<file path="src/rtl/palindrome_pkg.sv">
// rtl/palindrome_pkg.sv - shared types and helpers for the palindrome source path
//
// Purpose:
//   Shared definitions for palindrome_tx and palindrome_ser.
//   - ptx_state_t : transmitter FSM states.
//   - mirror()    : reverses the low w bits of a half-word.
//   - width localparams used when the parameter is not otherwise supplied.
// Ports: none (package).
package palindrome_pkg;

  typedef enum logic [1:0] {
    IDLE  = 2'd0,
    SHIFT = 2'd1,
    DONE  = 2'd2
  } ptx_state_t;

  localparam int unsigned DEFAULT_WIDTH = 8;
  localparam int unsigned DEFAULT_HALF  = DEFAULT_WIDTH / 2;

  // Widest half-word mirror() can handle. Callers zero-extend their half-word
  // into this width and pass the real width in w.
  localparam int unsigned MIRROR_MAX = 32;

  // Returns h[w-1:0] with its bit order reversed, in bits [w-1:0] of the result:
  // result[i] = h[w-1-i]. The full vector is reversed and then shifted down so
  // the reversed low w bits land at the bottom; the zero padding falls off.
  function automatic logic [MIRROR_MAX-1:0] mirror(
    input logic [MIRROR_MAX-1:0] h,
    input int unsigned           w
  );
    logic [MIRROR_MAX-1:0] rev;
    for (int i = 0; i < MIRROR_MAX; i++) begin
      rev[i] = h[MIRROR_MAX-1-i];
    end
    return rev >> (MIRROR_MAX - w);
  endfunction

endpackage

</file>
<file path="src/rtl/palindrome_ser.sv">
// rtl/palindrome_ser.sv - MSB-first serialiser with valid/ready and first/last flags
//
// Purpose:
//   WIDTH-bit shift register plus a down-counting bit index. Loaded in
//   parallel, then shifted out MSB-first one bit per accepted transfer.
// Ports:
//   clk        in   rising-edge clock
//   rst        in   synchronous active-high reset
//   load       in   parallel-load load_word and set idx to WIDTH-1
//   load_word  in   WIDTH-bit word to serialise
//   shift_en   in   owner is in its shifting phase; drives ser_valid
//   ser_ready  in   sink accepts the current bit
//   ser_valid  out  current bit is valid
//   ser_bit    out  current bit (MSB first)
//   ser_first  out  current bit is bit WIDTH-1
//   ser_last   out  current bit is bit 0
//   last_xfer  out  bit 0 is being accepted this cycle
module palindrome_ser #(
  parameter int WIDTH = 8
) (
  input  logic             clk,
  input  logic             rst,
  input  logic             load,
  input  logic [WIDTH-1:0] load_word,
  input  logic             shift_en,
  input  logic             ser_ready,
  output logic             ser_valid,
  output logic             ser_bit,
  output logic             ser_first,
  output logic             ser_last,
  output logic             last_xfer
);

  localparam int IDX_W = (WIDTH > 2) ? $clog2(WIDTH) : 1;
  localparam logic [IDX_W-1:0] IDX_TOP = IDX_W'(WIDTH - 1);

  logic [WIDTH-1:0] sreg;
  logic [IDX_W-1:0] idx;
  logic             xfer;

  assign xfer = shift_en && ser_ready;

  // Without a transfer nothing moves, so a stalled sink sees the same bit
  // and flags until it accepts.
  always_ff @(posedge clk) begin
    if (rst) begin
      sreg <= '0;
      idx  <= '0;
    end else if (load) begin
      sreg <= load_word;
      idx  <= IDX_TOP;
    end else if (xfer) begin
      sreg <= {sreg[WIDTH-2:0], 1'b0};
      if (idx != '0) begin
        idx <= idx - 1'b1;
      end
    end
  end

  // Gated by shift_en so the stream outputs read 0 outside the shifting phase.
  assign ser_valid = shift_en;
  assign ser_bit   = shift_en && sreg[WIDTH-1];
  assign ser_first = shift_en && (idx == IDX_TOP);
  assign ser_last  = shift_en && (idx == '0);
  assign last_xfer = xfer && (idx == '0);

endmodule

</file>
<file path="src/rtl/palindrome_tx.sv">
// rtl/palindrome_tx.sv - palindrome word builder and MSB-first bit-stream transmitter
//
// Purpose:
//   Builds word = {h, mirror(h)} from a half-word h taken from in_half
//   (manual mode) or from an internal enumeration counter (auto mode),
//   serialises it MSB-first and holds it on par_word for the detector.
//   FSM: IDLE -> SHIFT -> DONE -> IDLE.
// Ports:
//   clk        in   rising-edge clock
//   rst        in   synchronous active-high reset
//   mode_auto  in   1 = half-word from counter, 0 = from in_half (sampled in IDLE)
//   in_valid   in   in_half valid (manual mode only)
//   in_half    in   WIDTH/2-bit upper half of the word
//   in_ready   out  can accept a new word (IDLE)
//   ser_valid  out  ser_bit valid
//   ser_ready  in   sink accepts ser_bit
//   ser_bit    out  serial bit, MSB first
//   ser_first  out  first bit of the word
//   ser_last   out  last bit of the word
//   par_word   out  last word built, held until the next load
//   word_done  out  one-cycle pulse after the last bit is accepted
module palindrome_tx
  import palindrome_pkg::*;
#(
  parameter int WIDTH = 8
) (
  input  logic                 clk,
  input  logic                 rst,
  input  logic                 mode_auto,
  input  logic                 in_valid,
  input  logic [WIDTH/2-1:0]   in_half,
  output logic                 in_ready,
  output logic                 ser_valid,
  input  logic                 ser_ready,
  output logic                 ser_bit,
  output logic                 ser_first,
  output logic                 ser_last,
  output logic [WIDTH-1:0]     par_word,
  output logic                 word_done
);

  localparam int unsigned HALF = WIDTH / 2;

  if ((WIDTH < 2) || ((WIDTH % 2) != 0) || (HALF > MIRROR_MAX)) begin : g_width_check
    $error("palindrome_tx: WIDTH must be even, >= 2 and <= 2*MIRROR_MAX");
  end

  ptx_state_t       state;
  ptx_state_t       next_state;
  logic [HALF-1:0]  count;
  logic             word_auto;
  logic [HALF-1:0]  src_half;
  logic [WIDTH-1:0] new_word;
  logic             load;
  logic             shift_en;
  logic             last_xfer;

  // Auto mode reloads on every IDLE cycle, so it never waits on in_valid.
  assign load     = (state == IDLE) && (mode_auto || in_valid);
  assign src_half = mode_auto ? count : in_half;
  assign new_word = {src_half, HALF'(mirror(MIRROR_MAX'(src_half), HALF))};

  // State register.
  always_ff @(posedge clk) begin
    if (rst) begin
      state <= IDLE;
    end else begin
      state <= next_state;
    end
  end

  // Next-state logic.
  always_comb begin
    next_state = state;
    unique case (state)
      IDLE:    if (load)      next_state = SHIFT;
      SHIFT:   if (last_xfer) next_state = DONE;
      DONE:                   next_state = IDLE;
      default:                next_state = IDLE;
    endcase
  end

  // Output logic. in_ready is also gated by rst so it reads 0 for the whole
  // reset, not just from the second reset cycle onwards.
  always_comb begin
    in_ready  = 1'b0;
    shift_en  = 1'b0;
    word_done = 1'b0;
    unique case (state)
      IDLE:    in_ready  = !rst;
      SHIFT:   shift_en  = 1'b1;
      DONE:    word_done = 1'b1;
      default: ;
    endcase
  end

  // par_word, enumeration counter and the per-word mode capture. The mode is
  // captured at load so a mid-word toggle of mode_auto cannot change whether
  // the counter advances for the word in flight.
  always_ff @(posedge clk) begin
    if (rst) begin
      par_word  <= '0;
      count     <= '0;
      word_auto <= 1'b0;
    end else begin
      if (load) begin
        par_word  <= new_word;
        word_auto <= mode_auto;
      end
      if ((state == DONE) && word_auto) begin
        count <= count + 1'b1;
      end
    end
  end

  palindrome_ser #(
    .WIDTH (WIDTH)
  ) u_ser (
    .clk       (clk),
    .rst       (rst),
    .load      (load),
    .load_word (new_word),
    .shift_en  (shift_en),
    .ser_ready (ser_ready),
    .ser_valid (ser_valid),
    .ser_bit   (ser_bit),
    .ser_first (ser_first),
    .ser_last  (ser_last),
    .last_xfer (last_xfer)
  );

endmodule

</file>
<file path="config.mk">
export PLATFORM = asap7
export DESIGN_NAME = palindrome_tx
export DESIGN_NICKNAME = d
export VERILOG_FILES = /design/src/rtl/palindrome_pkg.sv /design/src/rtl/palindrome_ser.sv /design/src/rtl/palindrome_tx.sv
export SDC_FILE = /design/constraint.sdc
export NUM_CORES = 1
export LEC_CHECK = 0
export BUFFER_PORTS_ARGS = -buffer_cell BUFx2_ASAP7_75t_R
export CORE_MARGIN = 1
export CORE_UTILIZATION = 30
export CORNER = BC
export CTS_BUF_LIST = BUFx4_ASAP7_75t_R BUFx8_ASAP7_75t_R BUFx16f_ASAP7_75t_R
export DETAILED_ROUTE_END_ITERATION = 7
export PLACE_DENSITY = 0.57
export SETUP_SLACK_MARGIN = 30.0
export SLEW_MARGIN = 40
export SYNTH_ARGS = -nofsm -noshare
export SYNTH_HDL_FRONTEND = slang
export SYNTH_SLANG_ARGS = --single-unit
export TNS_END_PERCENT = 30
</file>
<file path="constraint.sdc">
# times in ps, capacitances in fF
create_clock -name clk -period 170 [get_ports clk]
set_input_delay 17 -clock clk [delete_from_list [all_inputs] [get_ports clk]]
set_output_delay 17 -clock clk [all_outputs]
set_load 3 [all_outputs]
</file>
# Word level (Yosys, flattened, before mapping)
# Cells that the tools add are included.
# totals
ff_bits	26
in_bits	9
word_cells	41
out_inout_bits	14
# classes
addsub	2
reduce_logical	16
eq_ne	5
n_mux	12
# op_table
operator	count
$mux W8	2
$mux W3	3
$logic_and A1 B1 Y1	7
$add A4 B1 Y4 const B	1
$mux W2	2
$mux W4	1
$ne A2 B2 Y1 const B	2
$pmux W2 S2	1
$reduce_and A2 Y1	2
$reduce_bool A2 Y1	2
$eq A3 B3 Y1 const B	1
$logic_not A3 Y1	1
$mux W1	3
$reduce_bool A3 Y1	1
$sub A3 B1 Y3 const B	1
$eq A2 B1 Y1 const B	1
$eq A2 B2 Y1 const B	1
$logic_not A2 Y1	1
$logic_not A1 Y1	1
$logic_or A1 B1 Y1	1

# Logic depth before layout (Yosys ltp)
# Gate-level depths: netlist of run 1.
# depth
depth_word	6
depth_mapped	6
mapped_depth_nobuf	4

# Hierarchy
# A second synthesis of run 1 with hierarchy kept.
# hier_totals
cells_unflattened	133
hier_area_um2	17.102
# by_module_without_submodules
module	cells_each	instances	seq_area_each_um2	area_per_inst_um2
palindrome_ser	69	1	3.208	9.229
palindrome_tx	64	1	3.208	7.873

# Worst setup path before layout of run 1
# No wires, ideal clock.
# synth_path
path_type	flip-flop to flip-flop
startpoint	register state[0]
endpoint	register count[3]
t_arrival_ps	138.8
period_less_slack_ps	153.8
required_ps	155.0
path_stages_with_launch	5
n_path_buf	0
slack_ps	16.2
setup_ps	15.0
path_cell_list	DFFHQNx1 -> INVx2 -> OR5x1 -> XNOR2x2 -> AND2x2
# synth_via
elab_chain_cells	2
# synth_lines
element	line_no	text
from (decl)	palindrome_tx.sv:48	ptx_state_t state;
from (signal assigned)	palindrome_tx.sv:68	state <= next_state;
$eq A2 B2 Y1	palindrome_tx.sv:110	if ((state == DONE) && word_auto) begin
$logic_and A1 B1 Y1	palindrome_tx.sv:110	
to (signal assigned)	palindrome_tx.sv:111	count <= count + 1'b1;
to (decl)	palindrome_tx.sv:50	logic [HALF-1:0] count;
# No other way between the ends.
# A chain may end at the register's enable or synchronous reset.

# Worst setup path after layout of run 1
# layout_path
startpoint	register state[1]
endpoint	output ser_first
# layout_via
elab_chain_cells	3
# layout_lines
element	line_no	text
$eq A2 B1 Y1	palindrome_tx.sv:89	unique case (state)
$mux W1	palindrome_tx.sv:89	
$logic_and A1 B1 Y1	palindrome_ser.sv:63	assign ser_first = shift_en && (idx == IDX_TOP);
to (decl)	palindrome_tx.sv:36	output logic ser_first,
# No other way between the ends.

==> flow_metrics.env, run 1 <==
export IMPL_place_inst=197
export IMPL_dp_slack_ps=14.0
export IMPL_ys_seq_area_frac=0.392
export IMPL_synthesis_area_sq_um=16.4
export IMPL_gr_total_overflow=0
export IMPL_r2r_setup_slack_ps=12
export IMPL_dieArea_sq_um=88.1
export IMPL_period_needed_ps=169
export IMPL_use_m2=0.0930
export IMPL_cts_htree_levels=1
export IMPL_nNetsFinal=166
export IMPL_slew_violations=0
export IMPL_grtUsagem3=0.0771
export IMPL_status="finished, final reports clean"
export IMPL_wirelength_um=297
export IMPL_hold_violations=0
export IMPL_core_sq_um=53.5
export IMPL_routed_wl_m4_um=24
export IMPL_max_stage_delay_ps=45
export IMPL_avgSynthCellArea_sq_um=0.128
export IMPL_insertion_delay_ps=39
export IMPL_num_rows=27
export IMPL_critPathSlowestCell="DFFHQNx2"
export IMPL_yosys_warnings=1
export IMPL_start_util=0.306
export IMPL_ant_nets=0
export IMPL_cts_tree="done"
export IMPL_drive_gt1_frac=0.397
export IMPL_globalRoute_busiestLayer="M2"
export IMPL_crit_arrival_ps=152
export IMPL_setup_viol=0
export IMPL_peakVddDrop_mv=5.68
export IMPL_cts_made_buffers=3
export IMPL_die_w_um=9.38
export IMPL_die_h_um=9.38
export IMPL_start_kind="register"
export IMPL_hold_path_class="in2reg"
export IMPL_cts_max_path_buffers=2
export IMPL_fin_cells=210
export IMPL_numClockSinks=22
export IMPL_cp_required_ps=153
export IMPL_power_leakage_uw=0.0127
export IMPL_final_area_sq_um=20.5
export IMPL_path_max_fanout=2
export IMPL_period_share=0.991
export IMPL_drt_iter0_drc=10
export IMPL_fin_util=0.384
export IMPL_finalPower_uw=498
export IMPL_maxCapViolCount=0
export IMPL_wl_m3_um=133
export IMPL_wl_per_cell_um=1.41
export IMPL_syn_nets=137
export IMPL_vias_per_cell=5.59
export IMPL_grt_max_degree=13
export IMPL_drc=0
export IMPL_diodes=0
export IMPL_numPortBuffers=22
export IMPL_synth_seq_cells=22
export IMPL_post_dp_cell_area_sq_um=18.8
export IMPL_cts_root_buf="BUFx4"
export IMPL_syn_inst=128
export IMPL_m2Wirelength_um=127
export IMPL_num_vias=1173
export IMPL_area_growth_syn_to_layout_pct=25.6
export IMPL_grt_pass1_vias=1072
export IMPL_use_m4=0.0172
export IMPL_grt_setup_unrepaired="true"
export IMPL_ys_types=27
export IMPL_dpl_hpwl_um=226
export IMPL_gp_congestion=0.493
export IMPL_path_cells="BUFx6f > NAND2x2 > OR4x1 > INVx1 > BUFx3"
export IMPL_p_per_area_nw_per_um2=24200
export IMPL_slew_limit_headroom=0.822
export IMPL_fmax_mhz=5930
export IMPL_end_kind="primary output"
export IMPL_pin_count=23
export IMPL_layout_setup_ws_ps=1.45
export IMPL_path_clk_slew_ps=18
export IMPL_track_usage=0.0415
export IMPL_nFillCells=262
export IMPL_first_pass_iters=2
export IMPL_fin_skew_ps=1.58
export IMPL_grt_pass1_wl_um=463
export IMPL_path_class="reg2out"
export IMPL_worstMarginPinSlew_ps=56.9
[area by class of cell]
cell class	count	area [sq um]	area share
multi-input combinational	79	8.47	0.412
sequential	22	6.44	0.314
timing repair buffer	34	2.80	0.136
tap	54	1.57	0.0767
inverter	17	0.773	0.0376
clock buffer	4	0.481	0.0234
[cells in the mapped netlist]
cell type / n / area [sq um]
OR5x1: 1 / 0.117
NAND2x2: 1 / 0.146
OAI21x1: 4 / 0.467
XNOR2x2: 1 / 0.160
BUFx6f: 3 / 0.437
INVx1: 16 / 0.700
AOI21x1: 5 / 0.583
OR2x2: 1 / 0.0875
XOR2x2: 1 / 0.160
OR3x1: 6 / 0.525
NOR2x1: 10 / 0.875
AO21x1: 8 / 0.700
INVx2: 1 / 0.0583
BUFx2: 7 / 0.510
AO32x1: 7 / 0.816
OR4x1: 1 / 0.102
OA21x2: 1 / 0.102
AND3x1: 7 / 0.612
OA211x2: 3 / 0.350
BUFx12f: 1 / 0.262
AND4x1: 1 / 0.102
AND2x2: 3 / 0.262
NOR2x2: 2 / 0.292
DFFHQNx1: 22 / 6.42
AOI221x1: 1 / 0.204
NAND2x1: 13 / 1.14
OR2x6: 1 / 0.175
[stage by stage]
step | hold slack, ps | TNS, ps
2_1_floorplan | 28.5 | 0
3_3_place_gp | 35.6 | 0
3_5_place_dp | 35.8 | 0
4_1_cts | 2.53 | 0
5_1_grt | 2.88 | -4.92
6_report | 3.23 | 0
[routing by layer]
layer | vias to the layer above | part of all wire
M3 | 54 | 0.45
M1 | 480 | -
M7 | - | 0
M6 | 0 | 0
M4 | 14 | 0.081
M5 | 0 | 0.037
M2 | 625 | 0.43
[worst paths after layout]
kind	start	to	cells after the start
worst max-delay path	state[1]	ser_first	5
worst min-delay path	ser_ready	state[0]	3
worst max register to register	state[1]	count[3]	5
worst min register to register	u_ser.sreg[7]	u_ser.sreg[7]	1
[layout by cell type (no fill, tap or decap), drive strengths merged, types with 5 or more instances in the layout]
cell type	n
INV	17
AND3	7
NOR2	12
BUF	38
AOI21	5
NAND2	14
DFFHQN	22
AO32	7
OR3	6
AO21	8
[sequential cells by signal, summed over array words and instances (netlist names)]
register / flops
u_ser.sreg: 8
count: 4
par_word: 4
u_ser.idx: 3
state: 2
word_auto: 1
[worst max-delay path, delay by kind of cell, from the launching register on]
kind          cells  cell delay, ps
flops             1              45
simple gates      2              31
buf+inv           3              36
[power by group]
part           internal, uW  switching (uW)  total, uW
clock network          68.9            61.9        131
registers               219            11.9        231
logic                  63.8            72.6        136
[logic make-up (layout without fill, tap and decap cells)]
family,after synthesis,after routing,synth area share
xor+xnor,2,2,0.0196
buf+inv,28,55,0.120
simple gates,47,48,0.271
compound gates,29,29,0.197
flops,22,22,0.392
[repair_timing]
action                     4_1_cts  5_1_grt
setup buffers                    6        1
hold endpoints to repair         2        0
pin swaps                        3        2
hold buffers                     1        0
setup endpoints to repair       16       24
gates cloned                     0        1
resized for setup                8        7
Note: power is estimated with default switching activity, not from simulation.
==> inputs of run 2 (changes only) <==
==> constraint.sdc (replaced) <==
# times in ps, capacitances in fF
create_clock -name clk -period 170 [get_ports clk]
set_input_delay 34 -clock clk [delete_from_list [all_inputs] [get_ports clk]]
set_output_delay 34 -clock clk [all_outputs]
set_load 3 [all_outputs]
==> flow_metrics.env, run 2 (same netlist as run 1, synthesis figures left out) <==
export IMPL_pin_count=23
export IMPL_drive_gt1_frac=0.469
export IMPL_first_pass_iters=4
export IMPL_die_w_um=9.38
export IMPL_combPwrFrac=0.308
export IMPL_cts_htree_levels=1
export IMPL_internal_power_uw=370
export IMPL_layout_setup_ws_ps=-15.4
export IMPL_largestRegisters="u_ser.sreg x8, count x4, par_word x4"
export IMPL_cp_required_ps=136
export IMPL_status="finished, violations left"
export IMPL_cts_root_buf="BUFx4"
export IMPL_wl_per_cell_um=1.44
export IMPL_p_sw_uw=154
export IMPL_insertion_delay_ps=40
export IMPL_path_class="reg2out"
export IMPL_violations="negative setup slack"
export IMPL_nNetsFinal=172
export IMPL_path_clk_slew_ps=19
export IMPL_grt_pass1_wl_um=490
export IMPL_drc=0
export IMPL_fin_skew_ps=2.16
export IMPL_clkPwrFrac=0.249
export IMPL_cts_tree="done"
export IMPL_period_needed_ps=185
export IMPL_setup_viol=6
export IMPL_sequentialPowerShare=0.443
export IMPL_mostFrequentLayoutCells="21 x DFFHQNx1, 19 x BUFx3, 12 x BUFx6f, 10 x INVx1"
export IMPL_cts_max_path_buffers=2
export IMPL_largest_register_ffs=8
export IMPL_gp_congestion=0.515
export IMPL_dpl_hpwl_um=224
export IMPL_grt_max_degree=13
export IMPL_path_max_fanout=2
export IMPL_worstMarginPinSlew_ps=54.8
export IMPL_ant_nets=0
export IMPL_r2r_start="state[1]"
export IMPL_fin_cells=216
export IMPL_regMostFlops="u_ser.sreg"
export IMPL_r2r_cells=7
export IMPL_area_growth_syn_to_layout_pct=34.2
export IMPL_vias_per_cell=5.36
export IMPL_cts_made_buffers=3
export IMPL_die_h_um=9.38
export IMPL_end_kind="primary output"
export IMPL_fmax_mhz=5400
export IMPL_crit_arrival_ps=151
export IMPL_crit_start="state[0]"
export IMPL_final_common_cell="DFFHQNx1"
export IMPL_grt_setup_unrepaired="true"
export IMPL_gr_total_overflow=0
export IMPL_num_rows=27
export IMPL_grt_pass1_vias=1086
export IMPL_start_kind="register"
export IMPL_hold_path_class="in2reg"
export IMPL_maxCapViolCount=0
export IMPL_r2r_setup_slack_ps=14
export IMPL_power_leakage_uw=0.0145
export IMPL_hold_violations=0
export IMPL_numPortBuffers=22
export IMPL_critPathCapture="ser_first"
export IMPL_wirelength_um=312
export IMPL_peakVddDrop_mv=4.54
export IMPL_dieArea_sq_um=88.1
export IMPL_slew_violations=0
export IMPL_start_util=0.306
export IMPL_num_vias=1157
export IMPL_period_share=1.09
export IMPL_diodes=0
export IMPL_hold_buffers=0
export IMPL_p_per_area_nw_per_um2=23900
export IMPL_post_dp_cell_area_sq_um=18.8
export IMPL_r2r_end="u_ser.sreg[3]"
export IMPL_core_sq_um=53.5
export IMPL_numClockSinks=22
export IMPL_place_inst=197
export IMPL_slew_limit_headroom=0.829
export IMPL_track_usage=0.0440
export IMPL_final_area_sq_um=22.0
export IMPL_drt_iter0_drc=40
export IMPL_switching_share=0.294
==> run 2: layout make-up <==
| cell class | count | area, sq um |
|---|---|---|
| tap | 54 | 1.57 |
| sequential | 22 | 6.43 |
| clock buffer | 4 | 0.481 |
| fill | 256 | 31.6 |
| timing repair buffer | 40 | 4.07 |
| multi-input combinational | 79 | 8.54 |
| inverter | 17 | 0.860 |
==> run 2: how the worst min path moves through the flow <==
stage / start / end / slack (ps) / depth (start not counted)
after CTS: rst / word_auto / 18 / 3
final: rst / word_auto / 19 / 3
after global routing: rst / word_auto / 19 / 3
after floorplan: u_ser.sreg[7] / u_ser.sreg[7] / 42 / 1
after global placement: u_ser.sreg[7] / u_ser.sreg[7] / 45 / 1
after detailed placement: u_ser.sreg[7] / u_ser.sreg[7] / 44 / 1
==> run 2: critical path: stages, from the launching register on <==
cell	delay, ps
DFFHQNx2	48
INVx3	10
NAND2x2	7
OR4x1	27
INVx2	7
BUFx6f	12
==> run 2: power groups by stage <==
stage                     combinational [uW]  clock, uW  sequential, uW
after floorplan                          104          0             238
after global placement                   114          0             239
after detailed placement                 115          0             239
after CTS                                131        132             231
after global routing                     167        136             233
final                                    162        130             232
==> run 2: routing by layer <==
layer | up-vias | routed length, um | GRT usage
M1 | 492 | - | -
M2 | 603 | 134 | 0.0998
M3 | 51 | 146 | 0.0800
M4 | 11 | 27 | 0.0252
M5 | 0 | 4 | 0.0102
M6 | 0 | 0 | 0
M7 | - | 0 | 0
==> run 2: repair_timing <==
action | 4_1_cts | 5_1_grt
endpoints found under the setup margin | 22 | 34
gates cloned | 0 | 1
gates resized for setup | 17 | 23
hold endpoints to repair | 0 | 0
setup buffers | 8 | 6
pin swaps | 5 | 14
==> run 2: per-stage QoR <==
stage               TNS [ps]  power, uW  hold slack [ps]  setup slack, ps  utilization
finish                 -62.4        524             19.1            -15.4        0.410
global route           -86.7        536             19.1            -19.0        0.410
CTS                    -62.6        494             18.4            -16.2        0.380
detailed placement         0        354             43.9             10.6        0.351
global placement           0        354             44.6             11.8        0.351
floorplan                  0        343             42.5             25.9            -
==> inputs of run 3 (changes only) <==
CORE_ASPECT_RATIO = 0.5   (was unset)
==> flow_metrics.env, run 3 (same netlist as run 1, synthesis figures left out) <==
export IMPL_status="finished, violations left"
export IMPL_violations="negative setup slack"
export IMPL_core_sq_um=53.2
export IMPL_wl_per_cell_um=1.61
export IMPL_diodes=0
export IMPL_slew_limit_headroom=0.833
export IMPL_grt_pass1_vias=1123
export IMPL_final_common_cell="DFFHQNx1"
export IMPL_hold_path_class="in2reg"
export IMPL_gp_congestion=0.485
export IMPL_grt_pass1_wl_um=521
export IMPL_pin_count=23
export IMPL_hold_buffers=0
export IMPL_grt_setup_unrepaired="true"
export IMPL_num_rows=19
export IMPL_p_per_area_nw_per_um2=23800
export IMPL_wirelength_um=322
export IMPL_nFillCells=282
export IMPL_cts_tree="done"
export IMPL_insertion_delay_ps=39
export IMPL_vias_per_cell=5.98
export IMPL_cts_htree_levels=1
export IMPL_dieArea_sq_um=89.9
export IMPL_cts_max_path_buffers=2
export IMPL_largestRegisters="u_ser.sreg x8, count x4, par_word x4"
export IMPL_fmax_mhz=5360
export IMPL_setup_viol=6
export IMPL_drt_iter0_drc=25
export IMPL_regMostFlops="u_ser.sreg"
export IMPL_worstMarginPinSlew_ps=53.5
export IMPL_m2Wirelength_um=142
export IMPL_r2r_cells=5
export IMPL_start_util=0.308
export IMPL_end_kind="primary output"
export IMPL_nNetsFinal=172
export IMPL_r2r_start="state[0]"
export IMPL_period_share=1.10
export IMPL_multi_input_area_sq_um=8.30
export IMPL_start_kind="register"
export IMPL_maxCapViolCount=0
export IMPL_holdPathStages=3
export IMPL_numClockSinks=22
export IMPL_min_to="word_auto"
export IMPL_highest_layer="M5"
export IMPL_area_growth_syn_to_layout_pct=30.0
export IMPL_fin_cells=200
export IMPL_period_needed_ps=187
export IMPL_cp_required_ps=136
export IMPL_finalSetupTns_ps=-77.1
export IMPL_crit_arrival_ps=153
export IMPL_track_usage=0.0462
export IMPL_cts_root_buf="BUFx4"
export IMPL_drive_gt1_frac=0.438
export IMPL_max_stage_delay_ps=50
export IMPL_slew_violations=0
export IMPL_seq_area_sq_um=6.44
export IMPL_peakVddDrop_mv=7.03
export IMPL_cts_made_buffers=3
export IMPL_hold_violations=0
export IMPL_mostFrequentLayoutCells="20 x DFFHQNx1, 15 x BUFx3, 13 x BUFx6f, 12 x NAND2x1, 11 x INVx1"
export IMPL_layout_setup_ws_ps=-16.6
export IMPL_first_pass_iters=2
export IMPL_path_clk_slew_ps=18
export IMPL_wl_m3_um=144
export IMPL_gr_total_overflow=0
export IMPL_r2r_end="count[3]"
export IMPL_die_h_um=7.22
export IMPL_num_vias=1195
export IMPL_place_inst=182
export IMPL_r2r_setup_slack_ps=14
export IMPL_routed_wl_m4_um=23
export IMPL_largest_register_ffs=8
export IMPL_dp_slack_ps=7.96
export IMPL_critPathSlowestCell="DFFHQNx2"
export IMPL_path_class="reg2out"
export IMPL_grt_max_degree=13
export IMPL_hp_start="rst"
export IMPL_fin_skew_ps=2.10
export IMPL_numPortBuffers=22
export IMPL_power_leakage_uw=0.0145
export IMPL_die_w_um=12.4
export IMPL_drc=0
export IMPL_path_cells="INVx3 > NAND2x2 > OR4x1 > INVx2 > BUFx6f"
export IMPL_ant_nets=0
export IMPL_path_max_fanout=3
export IMPL_dpl_hpwl_um=227
run 3: timing repair:
action	CTS	global route
resized for setup	15	21
setup buffers	9	4
pin swaps	5	8
setup endpoints to repair	26	33
cloned	1	0
run 3: worst max-delay path, delay by kind of cell (launching register included):
family / cells / cell delay (ps)
buffers and inverters: 3 / 30
flip-flops: 1 / 50
AND/OR/NAND/NOR: 2 / 32
run 3: power breakdown:
group          internal, uW  switching [uW]  total, uW
sequential              219            12.1        231
combinational          79.3            77.6        157
clock                  56.5            61.1        118
run 3: area by class of cell:
type / instances / area share
well taps: 38 / 0.0521
repair buffers: 40 / 0.196
clock buffers: 4 / 0.0192
flip-flops and latches: 22 / 0.303
inverters: 17 / 0.0398
multi-input cells: 79 / 0.390
run 3: metal layers:
metal | vias to the layer above | GRT usage
M1 | 492 | -
M2 | 641 | 0.106
M3 | 47 | 0.0853
M4 | 15 | 0.0186
M5 | 0 | 0.0158
M6 | 0 | 0
M7 | - | 0
run 3: per-stage QoR:
stage | cell area, sq um | hold slack [ps] | util | power [uW]
floorplan | 16.5 | 42.5 | - | 343
global placement | 18.5 | 44.8 | 0.347 | 356
detailed placement | 18.5 | 45.3 | 0.347 | 357
CTS | 20.1 | 18.3 | 0.379 | 489
global route | 21.3 | 18.7 | 0.400 | 521
finish | 21.3 | 18.8 | 0.400 | 505
run 3: worst max path at each step:
| stage | slack [ps] | start | endpoint | cells past startpoint |
|---|---|---|---|---|
| CTS | -17 | state[0] | ser_first | 5 |
| global route | -21 | state[0] | ser_first | 5 |
| finish | -17 | state[0] | ser_first | 5 |
| global placement | 9 | state[1] | ser_first | 5 |
| detailed placement | 8 | state[1] | ser_first | 5 |
| floorplan | 26 | state[0] | count[1] | 4 |
